<file path="src/rtl/bcp_pkg.sv">
// Shared BCP definitions: lane count, lane index width
// and the implication scheduler FSM state encoding.
package bcp_pkg;

    localparam int NUM_LANES = 8;
    localparam int LANE_W    = 3;

    typedef enum logic [1:0] {
        S_IDLE,
        S_ISSUE,
        S_RECOVER
    } sched_state_t;

endpackage

</file>
<file path="src/rtl/imp_fifo.sv">
// Implication FIFO: registered storage, head read straight from regs.
// Ports: clock/reset, flush (empty), push/din, pop/dout, valid, count.
module imp_fifo #(
    parameter int W     = 15,
    parameter int DEPTH = 4
) (
    input  logic                       clock,
    input  logic                       reset,
    input  logic                       flush,
    input  logic                       push,
    input  logic [W-1:0]               din,
    input  logic                       pop,
    output logic [W-1:0]               dout,
    output logic                       valid,
    output logic [$clog2(DEPTH):0]     count
);

    localparam int AW = $clog2(DEPTH);

    logic [W-1:0]  mem [DEPTH];
    logic [AW-1:0] wr_ptr;
    logic [AW-1:0] rd_ptr;
    logic          do_pop;

    assign valid  = (count != '0);
    assign do_pop = pop && valid;
    assign dout   = mem[rd_ptr];

    always_ff @(posedge clock or posedge reset) begin
        if (reset) begin
            wr_ptr <= '0;
            rd_ptr <= '0;
            count  <= '0;
            for (int i = 0; i < DEPTH; i++) begin
                mem[i] <= '0;
            end
        end else if (flush) begin
            wr_ptr <= '0;
            rd_ptr <= '0;
            count  <= '0;
        end else begin
            if (push) begin
                mem[wr_ptr] <= din;
                wr_ptr      <= wr_ptr + 1'b1;
            end
            if (do_pop) begin
                rd_ptr <= rd_ptr + 1'b1;
            end
            unique case ({push, do_pop})
                2'b10:   count <= count + 1'b1;
                2'b01:   count <= count - 1'b1;
                default: count <= count;
            endcase
        end
    end

endmodule

</file>
<file path="src/rtl/implication_scheduler.sv">
// Implication scheduler: collects per-lane implications, grants them
// through an external priority encoder, queues them into imp_fifo.
// Ports: lane_req/lane_lit/lane_busy (lanes), pe_in/pe_request/
// pe_out/pe_work (encoder), flush, imp_valid/imp_ready/imp_lit/
// imp_lane (output stream), sched_idle, pe_err.
import bcp_pkg::*;

module implication_scheduler #(
    parameter int LIT_W      = 12,
    parameter int FIFO_DEPTH = 4
) (
    input  logic                         clock,
    input  logic                         reset,
    input  logic [NUM_LANES-1:0]         lane_req,
    input  logic [NUM_LANES*LIT_W-1:0]   lane_lit,
    output logic [NUM_LANES-1:0]         lane_busy,
    output logic [NUM_LANES-1:0]         pe_in,
    output logic                         pe_request,
    input  logic [LANE_W-1:0]            pe_out,
    input  logic                         pe_work,
    input  logic                         flush,
    output logic                         imp_valid,
    input  logic                         imp_ready,
    output logic [LIT_W-1:0]             imp_lit,
    output logic [LANE_W-1:0]            imp_lane,
    output logic                         sched_idle,
    output logic                         pe_err
);

    localparam int CW = $clog2(FIFO_DEPTH) + 1;

    sched_state_t          state;
    sched_state_t          state_next;
    logic [NUM_LANES-1:0]  pending;
    logic [LIT_W-1:0]      lit_q [NUM_LANES];
    logic [CW-1:0]         fifo_count;
    logic [LIT_W+2:0]      fifo_head;
    logic                  start;
    logic                  grant_seen;
    logic                  grant_hit;
    logic                  push;

    // In IDLE nothing is in flight, so the count alone bounds room.
    assign start      = (pending != '0) && (fifo_count < CW'(FIFO_DEPTH));
    assign grant_seen = (state == S_ISSUE) && !pe_work;
    assign grant_hit  = grant_seen && pending[pe_out];
    assign push       = grant_hit && !flush;

    assign lane_busy  = pending;
    assign imp_lit    = fifo_head[LIT_W+2:3];
    assign imp_lane   = fifo_head[2:0];
    assign sched_idle = (pending == '0) && !imp_valid
                        && (state == S_IDLE);

    always_ff @(posedge clock or posedge reset) begin
        if (reset) begin
            state <= S_IDLE;
        end else begin
            state <= state_next;
        end
    end

    always_comb begin
        state_next = state;
        pe_request = 1'b1;
        unique case (state)
            S_IDLE: begin
                if (start) state_next = S_ISSUE;
            end
            S_ISSUE: begin
                pe_request = 1'b0;
                if (!pe_work) state_next = S_RECOVER;
            end
            S_RECOVER: state_next = S_IDLE;
            default:   state_next = S_IDLE;
        endcase
        if (flush) state_next = S_IDLE;
    end

    always_ff @(posedge clock or posedge reset) begin
        if (reset) begin
            pending <= '0;
            for (int i = 0; i < NUM_LANES; i++) begin
                lit_q[i] <= '0;
            end
        end else if (flush) begin
            pending <= '0;
        end else begin
            for (int i = 0; i < NUM_LANES; i++) begin
                if (lane_req[i] && !pending[i]) begin
                    pending[i] <= 1'b1;
                    lit_q[i]   <= lane_lit[i*LIT_W +: LIT_W];
                end else if (grant_hit && pe_out == LANE_W'(i)) begin
                    pending[i] <= 1'b0;
                end
            end
        end
    end

    always_ff @(posedge clock or posedge reset) begin
        if (reset) begin
            pe_in  <= '0;
            pe_err <= 1'b0;
        end else begin
            if (state == S_IDLE && start && !flush) begin
                pe_in <= pending;
            end
            if (grant_seen && !pending[pe_out] && !flush) begin
                pe_err <= 1'b1;
            end
        end
    end

    imp_fifo #(
        .W     (LIT_W + 3),
        .DEPTH (FIFO_DEPTH)
    ) u_fifo (
        .clock (clock),
        .reset (reset),
        .flush (flush),
        .push  (push),
        .din   ({lit_q[pe_out], pe_out}),
        .pop   (imp_ready),
        .dout  (fifo_head),
        .valid (imp_valid),
        .count (fifo_count)
    );

endmodule

</file>
<file path="config.mk">
export PLATFORM = ihp-sg13g2
export DESIGN_NAME = implication_scheduler
export DESIGN_NICKNAME = d
export VERILOG_FILES = /design/src/rtl/bcp_pkg.sv /design/src/rtl/imp_fifo.sv /design/src/rtl/implication_scheduler.sv
export SDC_FILE = /design/constraint.sdc
export NUM_CORES = 1
export LEC_CHECK = 0
export BUFFER_PORTS_ARGS = -buffer_cell sg13g2_buf_4
export CAP_MARGIN = 20
export CORE_MARGIN = 20
export CORE_UTILIZATION = 50
export DETAILED_ROUTE_END_ITERATION = 10
export PLACE_DENSITY = 0.74
export REMOVE_ABC_BUFFERS = 1
export SYNTH_ARGS = -nofsm -noshare
export SYNTH_HDL_FRONTEND = slang
export SYNTH_SLANG_ARGS = --single-unit
</file>
<file path="constraint.sdc">
create_clock -name clock -period 4.6 [get_ports clock]
set_clock_uncertainty 0.1 [all_clocks]
set_input_delay 0.92 -clock clock [delete_from_list [all_inputs] [get_ports clock]]
set_output_delay 0.92 -clock clock [all_outputs]
set_load 0.02 [all_outputs]
</file>
==> results_dict.tcl, run 1 <==
set metrics [dict create \
    outcome "complete, but fails checks" \
    violations "max-fanout violations" \
    tapCellCount 0 \
    cts_root_buffer "buf_8" \
    power_density_nw_per_um2 266 \
    vias_per_cell 6.73 \
    syn_avg_cell_area_um2 27.5 \
    yosysTopAreaCellShare 0.582 \
    initial_core_util 0.515 \
    dieArea_um2 46200 \
    post-route-period-util 0.613 \
    routedWlPerCell_um 38.9 \
    portBuffers 146 \
    dominantRegCellSynth "dfrbpq_1" \
    critPathKind "register to output pin" \
    fp.coreArea_um2 29700 \
    synthTopCellsByArea "dfrbpq_1 58%, mux2_1 21%, mux4_1 9.7%, buf_8 1.2%, nand4_1 1.1%" \
    grt_pass1_wl_um 46000 \
    synthMuxAreaShare 0.307 \
    numCtsBuffers 49 \
    max-slew-margin-rel 0.714 \
    synthCells 557 \
    syn2layout_area_growth_pct 23.8 \
    ys_ff_latch 182 \
    grt_max_degree 17 \
    drtPass1Iterations 4 \
    hold_buffers 0 \
    row_count 45 \
    seq_area_frac_synth 0.582 \
    synth_area_leader_cell "dfrbpq_1" \
    cts_buffer_depth 3 \
    drt-total-wl_um 30600 \
    antenna_found_initial 0 \
    die_w_um 215 \
    clock_sinks 182 \
    clkTransAtPathRegs_ps 30 \
    ys_top_cells_by_count "182 x dfrbpq_1, 177 x mux2_1, 39 x mux4_1" \
    insertedDiodeCount 0 \
    dp_hpwl_um 24000 \
    endpoint_kind "output pin" \
    slowest_stage "buf_1" \
    min_path_type "register to register" \
    drive_gt1_frac 0.260 \
    peakVddDrop_v 0.00248 \
    cts_tree "built" \
    wl_metal3_um 13100 \
    setup_tns_ps 0 \
    drv_fanout 1 \
    num-nets-final 891 \
    synth_xor_area_frac 0.00284 \
    critPathMaxFanout 8 \
    drc 0 \
    fin_hold_ws_ps 198 \
    grt_overflow 0 \
    rsz0062_at_grt "false" \
    drtAntennaViolNets 0 \
    path_common_cell "buf_1" \
    h-tree-depth 5 \
    ys_types 33 \
    cp-start-kind "register" \
    drtIter0Drc 300 \
    num_vias 5300 \
    p_leak_nw 846 \
    hold_viol 0 \
    postCtsSetupBuffers 0 \
    grt_pass1_vias 5885 \
    crit_chain "buf_1 > buf_1 > mux4_1 > buf_4" \
    metal2Wirelength_um 17000 \
    synth_most_common_cell "dfrbpq_1" \
    yosysWarnings 1 \
    grtUsageTotal 0.0896 \
    setup_viol 0 \
    routabilityCongestion 0.563 \
    routed.top_layer "Metal4" \
    synth-simple-area-share 0.0557 \
    die-height_um 215 \
    timing.fmax_mhz 355 \
    synth_comb_area_leader "multiplexers" \
    finalWorstPathRequiredPeriod_ps 2820 \
    syn_area_um2 15300 \
    io_pins 147 \
    slew_viol_final 0 \
    clkLatencyLatePin_ps 370 \
    ctsResizeCount 0 \
    worst_pin_slew_ps 717 \
    worstPathArrival_ps 1800 \
    wl_metal4_um 509 \
    maxCapViolations 0 \
    synth_compound_area_frac 0.0126 \
    crit_required_ps 3580 \
    cpPeakStageDelay_ps 370 \
    fill_cells 1308 \
]
[cell type report]
type	instances	area, um2	share of cell area
Sequential cell	182	8920	0.471
Multi-Input combinational cell	318	5790	0.305
Timing Repair Buffer	214	2610	0.138
Clock buffer	49	1500	0.0794
Inverter	14	76.2	0.00402
Clock inverter	10	54.4	0.00287
[worst paths after layout]
check                                       from        endpoint  slack (ps)  cells after the start
worst min register to register            pe_err          pe_err         200                      1
worst max register to register      lane_busy[1]  u_fifo.mem[22]        2550                      6
min in group asynchronous                  reset        state[0]         790                      2
worst max-delay path            u_fifo.rd_ptr[0]     imp_lane[2]        1780                      4
max in group asynchronous                  reset  u_fifo.mem[37]        2430                      7
worst min-delay path                      pe_err          pe_err         200                      1
[per-stage QoR]
stage	utilization	setup WS (ps)	area, um2	power [mW]	std cells
2_1_floorplan	-	282	14800	3.17	514
3_3_place_gp	0.585	1750	17400	3.50	728
3_5_place_dp	0.585	1700	17400	3.53	728
4_1_cts	0.638	1770	18900	5.07	787
5_1_grt	0.638	1720	18900	5.21	787
6_report	0.638	1780	18900	5.05	787
[flip-flops by register name (all words and copies together) (netlist names)]
| register | cells |
|---|---|
| u_fifo.count | 3 |
| pe_in | 8 |
| lit_q | 96 |
| state | 2 |
| u_fifo.wr_ptr | 2 |
| u_fifo.rd_ptr | 2 |
| u_fifo.mem | 60 |
| lane_busy | 8 |
| pe_err | 1 |
[metal layers]
layer,track usage,vias up
Metal5,0,-
Metal4,0.000193,0
Metal3,0.139,100
Metal2,0.229,2498
Metal1,-,2702
[cell usage in the layout (no fill, tap or decap), drive strengths merged, types with 8 or more instances in the layout]
cell,count
a21o,10
buf,263
dfrbpq,182
inv,24
mux2,177
mux4,39
nand3,8
nand4,15
nor2b,10
nor3,13
[cell families (layout without fill, tap and decap cells)]
kind of cell,after synthesis,count (layout)
multiplexers,216,216
flip-flops,182,182
AO/OA/AOI/OAI,17,17
buffers and inverters,57,287
AND/OR/NAND/NOR,82,82
XOR/XNOR,3,3
[power by group]
part | total (mW) | internal [mW] | switching (mW)
logic | 0.840 | 0.505 | 0.335
registers | 2.66 | 2.53 | 0.131
clock network | 1.55 | 1.04 | 0.508
[critical path: cells and delay by family, from the launching register on]
| kind | cells | cell delay (ps) |
|---|---|---|
| buffers and inverters | 3 | 840 |
| multiplexers | 1 | 320 |
| flip-flops | 1 | 260 |
No activity file was read; power rests on OpenSTA's default activity.
==> inputs of run 2 (changes only) <==
- PLACE_DENSITY: 0.74 -> 0.77
- clock period: 4.6 -> 2.4 ns (I/O delays scaled with it)
==> run 2 against run 1 <==
  * The run still ends with max-fanout violations unresolved
  * Sequential power up 92%
  * Sequential share of layout area down 0.19 points
  * Critical path depth down 1
  * Non-clock buffer count up 6
  * First-iteration DRC count down 17%
  * Flip-flop and latch count unchanged
  * Hold slack worse by 0.58 ps
==> results_dict.tcl, run 2 (same netlist as run 1, synthesis figures left out) <==
set metrics [dict create \
    postLayoutCellArea_um2 19000 \
    syn2layout_area_growth_pct 24.3 \
    peakVddDrop_v 0.00708 \
    dieArea_um2 46200 \
    slew_viol_final 0 \
    ctsResizeCount 0 \
    antenna_found_initial 0 \
    initial_core_util 0.515 \
    hold_buffers 0 \
    outcome "complete, but fails checks" \
    numCtsBuffers 49 \
    largest_register_ffs 96 \
    drt-total-wl_um 31500 \
    drc 0 \
    num_vias 5382 \
    grt_overflow 0 \
    critPathKind "register to output pin" \
    cts_buffer_depth 3 \
    cp-start-kind "register" \
    dp_hpwl_um 24500 \
    cts_tree "built" \
    final_cell_mix "182 x dfrbpq_1, 177 x mux2_1, 147 x buf_4" \
    fp.coreArea_um2 29700 \
    metal2Wirelength_um 17900 \
    finalWorstSetupSlack_ps 279 \
    row_count 45 \
    portBuffers 146 \
    drtIter0Drc 250 \
    drive_gt1_frac 0.269 \
    clkTransAtPathRegs_ps 30 \
    wl_metal4_um 565 \
    hold_viol 0 \
    die_w_um 215 \
    grt_pass1_vias 5988 \
    drtAntennaViolNets 0 \
    maxCapViolations 0 \
    reg_top3 "lit_q x96, u_fifo.mem x60" \
    worstPathArrival_ps 1540 \
    dp_slack_ps 396 \
    routedWlPerCell_um 39.7 \
    postCtsSetupBuffers 0 \
    violations "max-fanout violations" \
    timing.fmax_mhz 471 \
    die-height_um 215 \
    drv_fanout 1 \
    routabilityCongestion 0.545 \
    min_path_type "register to register" \
    critPathMaxFanout 8 \
    endpoint_kind "output pin" \
    io_pins 147 \
    num-nets-final 897 \
    wl_metal3_um 13000 \
    mostFrequentLayoutCell "dfrbpq_1" \
    tapCellCount 0 \
    cts_root_buffer "buf_8" \
    p_leak_nw 845 \
    crit_required_ps 1820 \
    vias_per_cell 6.79 \
    max-slew-margin-rel 0.836 \
    power_density_nw_per_um2 508 \
    insertedDiodeCount 0 \
    placed_area_um2 17500 \
    clock_sinks 182 \
    worst_pin_slew_ps 411 \
    post-route-period-util 0.884 \
    grtUsageTotal 0.0928 \
    grt_max_degree 17 \
    h-tree-depth 5 \
    finalWorstPathRequiredPeriod_ps 2120 \
    clkLatencyLatePin_ps 370 \
    regMostFlops "lit_q" \
    setup_viol 0 \
    drtPass1Iterations 4 \
    rsz0062_at_grt "false" \
    grt_pass1_wl_um 47100 \
]
-- run 2: changes by cell type in the layout (fill, tap and decap cells not counted) --
cell,previous run,this run
buf_2,0,6
buf_4,146,147
buf_8,33,34
buf_1,68,66
-- run 2: through the flow --
step | hold slack [ps] | utilization | power, mW | setup TNS, ps | instances
2_1_floorplan | 195 | - | 6.08 | -269000 | 514
3_3_place_gp | 186 | 0.588 | 6.70 | 0 | 734
3_5_place_dp | 192 | 0.588 | 6.76 | 0 | 734
4_1_cts | 173 | 0.640 | 9.71 | 0 | 793
5_1_grt | 160 | 0.640 | 9.98 | 0 | 793
6_report | 198 | 0.640 | 9.67 | 0 | 793
-- run 2: final timing paths --
check	start	to	slack [ps]	depth (start not counted)
min reg2reg	pe_err	pe_err	200	1
max	u_fifo.rd_ptr[0]	imp_lit[8]	280	3
min in group asynchronous	reset	u_fifo.mem[55]	500	3
max reg2reg	state[1]	u_fifo.mem[15]	790	6
max in group asynchronous	reset	u_fifo.mem[50]	1070	5
min	pe_err	pe_err	200	1
-- run 2: final cells by class --
cell class,instances,area (um2)
Fill cell,1292,10700
Inverter,14,76.2
Clock inverter,10,54.4
Timing Repair Buffer,220,2690
Multi-Input combinational cell,318,5790
Clock buffer,49,1500
Sequential cell,182,8920
-- run 2: layer usage --
metal   track usage  vias to the layer above  share of wire
Metal4     0.000772                        2          0.018
Metal5            0                        -        0.00029
Metal2        0.245                     2577           0.57
Metal1            -                     2713              -
Metal3        0.137                       90           0.41
-- run 2: power breakdown --
part,internal (mW),total [mW],switching (mW)
Clock,1.99,2.94,0.954
Sequential,4.85,5.11,0.255
Combinational,0.969,1.61,0.645
-- run 2: critical path, cell delays in order, from the launching register on --
cell	delay, ps
dfrbpq_1	370
buf_1	360
mux4_1	330
buf_4	100
==> inputs of run 3 (changes only) <==
- SYNTH_HIERARCHICAL: default -> 1
==> run 3 against run 2 <==
  * The run still ends with max-fanout violations unresolved
  * Global-route usage down 0.53 points
  * Critical path depth grew 1
  * Largest cell class unchanged
  * Flip-flop and latch count unchanged
  * Cell count down 0.88%
  * Area after synthesis grew 0.97%
  * Routed wire length fell by 4.1%
  * Largest power group unchanged
==> results_dict.tcl, run 3 <==
set metrics [dict create \
    max-slew-margin-rel 0.844 \
    ys_types 34 \
    slowest_stage "nor4_1" \
    clkTransAtPathRegs_ps 30 \
    peakVddDrop_v 0.00544 \
    syn2layout_area_growth_pct 23.6 \
    placedCellCount 727 \
    drtIter0Drc 350 \
    critPathKind "register to output pin" \
    reg2reg_from "lane_busy[0]" \
    io_pins 147 \
    tapCellCount 0 \
    setup_tns_ps 0 \
    syn_area_um2 15500 \
    vias_per_cell 6.54 \
    power_density_nw_per_um2 474 \
    drtAntennaViolNets 0 \
    grt_pass1_wl_um 44900 \
    cts_tree "built" \
    drv_fanout 1 \
    crit_start "lane_busy[4]" \
    largest_register_ffs 96 \
    metal2Wirelength_um 16600 \
    dp_slack_ps 252 \
    seq_area_frac_synth 0.577 \
    die-height_um 216 \
    fin_hold_ws_ps 195 \
    syn_avg_cell_area_um2 28.6 \
    hold_viol 0 \
    critPathMaxFanout 6 \
    path_delay_family "simple AND/OR/NAND/NOR gates" \
    ys_top_cells_by_count "182 x dfrbpq_1, 172 x mux2_1, 40 x mux4_1" \
    rr_endpoint "u_fifo/mem[0]" \
    finalWorstSetupSlack_ps 488 \
    worstPathArrival_ps 1330 \
    mostFrequentLayoutCell "dfrbpq_1" \
    rr_worst_depth 7 \
    rsz0062_at_grt "false" \
    yosysTopAreaCellShare 0.577 \
    critPathCapture "sched_idle" \
    synth_xor_area_frac 0.00282 \
    hold_buffers 0 \
    crit_required_ps 1820 \
    placed_area_um2 17500 \
    cts_buffer_depth 3 \
    num-nets-final 890 \
    utilization 0.641 \
    numCtsBuffers 49 \
    reg_top3 "lit_q x96, u_fifo/mem x60" \
    timing.fmax_mhz 523 \
    drt-total-wl_um 30200 \
    synth_comb_area_leader "multiplexers" \
    h-tree-depth 5 \
    setup_viol 0 \
    antenna_found_initial 0 \
    wl_metal3_um 13100 \
    postLayoutCellArea_um2 19100 \
    p_total_mw 9.05 \
    clkLatencyLatePin_ps 370 \
    cp.depth 4 \
    initial_core_util 0.519 \
    post-route-period-util 0.797 \
    outcome "complete, but fails checks" \
    clock_sinks 182 \
    grt_overflow 0 \
    cpPeakStageDelay_ps 300 \
    path_common_cell "nor4_1" \
    synthMuxAreaShare 0.313 \
    finalWorstPathRequiredPeriod_ps 1910 \
    cts_root_buffer "buf_8" \
    yosysWarnings 4 \
    synthCells 541 \
    drc 0 \
    cp-start-kind "register" \
    final_cell_mix "182 x dfrbpq_1, 172 x mux2_1, 147 x buf_4" \
    dominantRegCellSynth "dfrbpq_1" \
    path_buf_inv 1 \
    routedWlPerCell_um 38.4 \
    dieArea_um2 46600 \
    ctsResizeCount 0 \
    insertedDiodeCount 0 \
    portBuffers 146 \
    regMostFlops "lit_q" \
    p_leak_nw 847 \
    die_w_um 216 \
    fp.coreArea_um2 29800 \
    synth_area_leader_cell "dfrbpq_1" \
    crit_chain "nor4_1 > nand2_1 > nor4_1 > buf_4" \
    seqCellArea_um2 8920 \
    synth_most_common_cell "dfrbpq_1" \
    violations "max-fanout violations" \
    synth-simple-area-share 0.0458 \
    grt_max_degree 17 \
    synth_compound_area_frac 0.0127 \
    grt_pass1_vias 5818 \
    slew_viol_final 0 \
    fill_cells 1290 \
    row_count 45 \
    final_cells 786 \
    postCtsSetupBuffers 0 \
    drive_gt1_frac 0.291 \
    synthTopCellsByArea "dfrbpq_1 58%, mux2_1 20%, mux4_1 9.9%, buf_8 2.0%, mux2_2 1.3%" \
    drtPass1Iterations 4 \
    grtUsageTotal 0.0875 \
    dp_hpwl_um 23200 \
    min_path_type "input port to register" \
    routabilityCongestion 0.577 \
    worst_pin_slew_ps 391 \
    num_vias 5138 \
    endpoint_kind "output pin" \
    wl_metal4_um 509 \
    ys_ff_latch 182 \
    maxCapViolations 0 \
    multiInputGateArea_um2 5790 \
    rrSetupSlack_ps 550 \
]
[run 3: cell types whose count changed after synthesis, moves of 5 or more]
cell     delta
or4_1       +5
nand4_1    -14
mux2_2     +10
mux2_1      -5
nand3_1     -6
buf_8       +5
buf_1      -17
inv_1       +5
[run 3: metal layers]
layer,vias up,GRT usage,share of wire
Metal1,2679,-,-
Metal2,2385,0.222,0.55
Metal3,74,0.136,0.43
Metal4,0,0.00153,0.017
Metal5,-,0,0
[run 3: worst min path at each step]
stage / startpoint / end / slack, ps / cells after the start
after floorplan: lit_q[71] / lit_q[71] / 200 / 1
after global placement: pe_err / pe_err / 190 / 2
after detailed placement: lit_q[92] / lit_q[92] / 210 / 1
after CTS: lane_lit[10] / lit_q[94] / 170 / 2
after global routing: lane_lit[54] / lit_q[42] / 170 / 2
final: lane_lit[18] / lit_q[78] / 200 / 2
[run 3: layout make-up]
type	instances	share of cell area
repair buffers	221	0.142
multi-input cells	304	0.303
inverters	20	0.00636
flip-flops and latches	182	0.467
clock buffers	49	0.0787
clock inverters	10	0.00285
[run 3: logic make-up after synthesis]
| kind of cell | count (synthesis) |
|---|---|
| muxes | 222 |
| AOI/OAI and AO/OA | 17 |
| and+or+nand+nor | 62 |
| xor gates and xnor gates | 3 |
| buffers and inverters | 55 |
| DFF | 182 |
[run 3: worst register-to-register path, stage delays in order, from the launching register on]
cell and delay [ps]:
dfrbpq_1 280, mux2_1 140, mux4_1 180, and2_1 250, nor2b_1 180, and3_1 160, buf_1 230, mux2_1 220
[run 3: report_power, final]
group / switching (mW) / internal (mW)
clock network: 0.964 / 1.99
logic: 0.456 / 0.720
registers: 0.193 / 4.73
total: 1.61 / 7.44
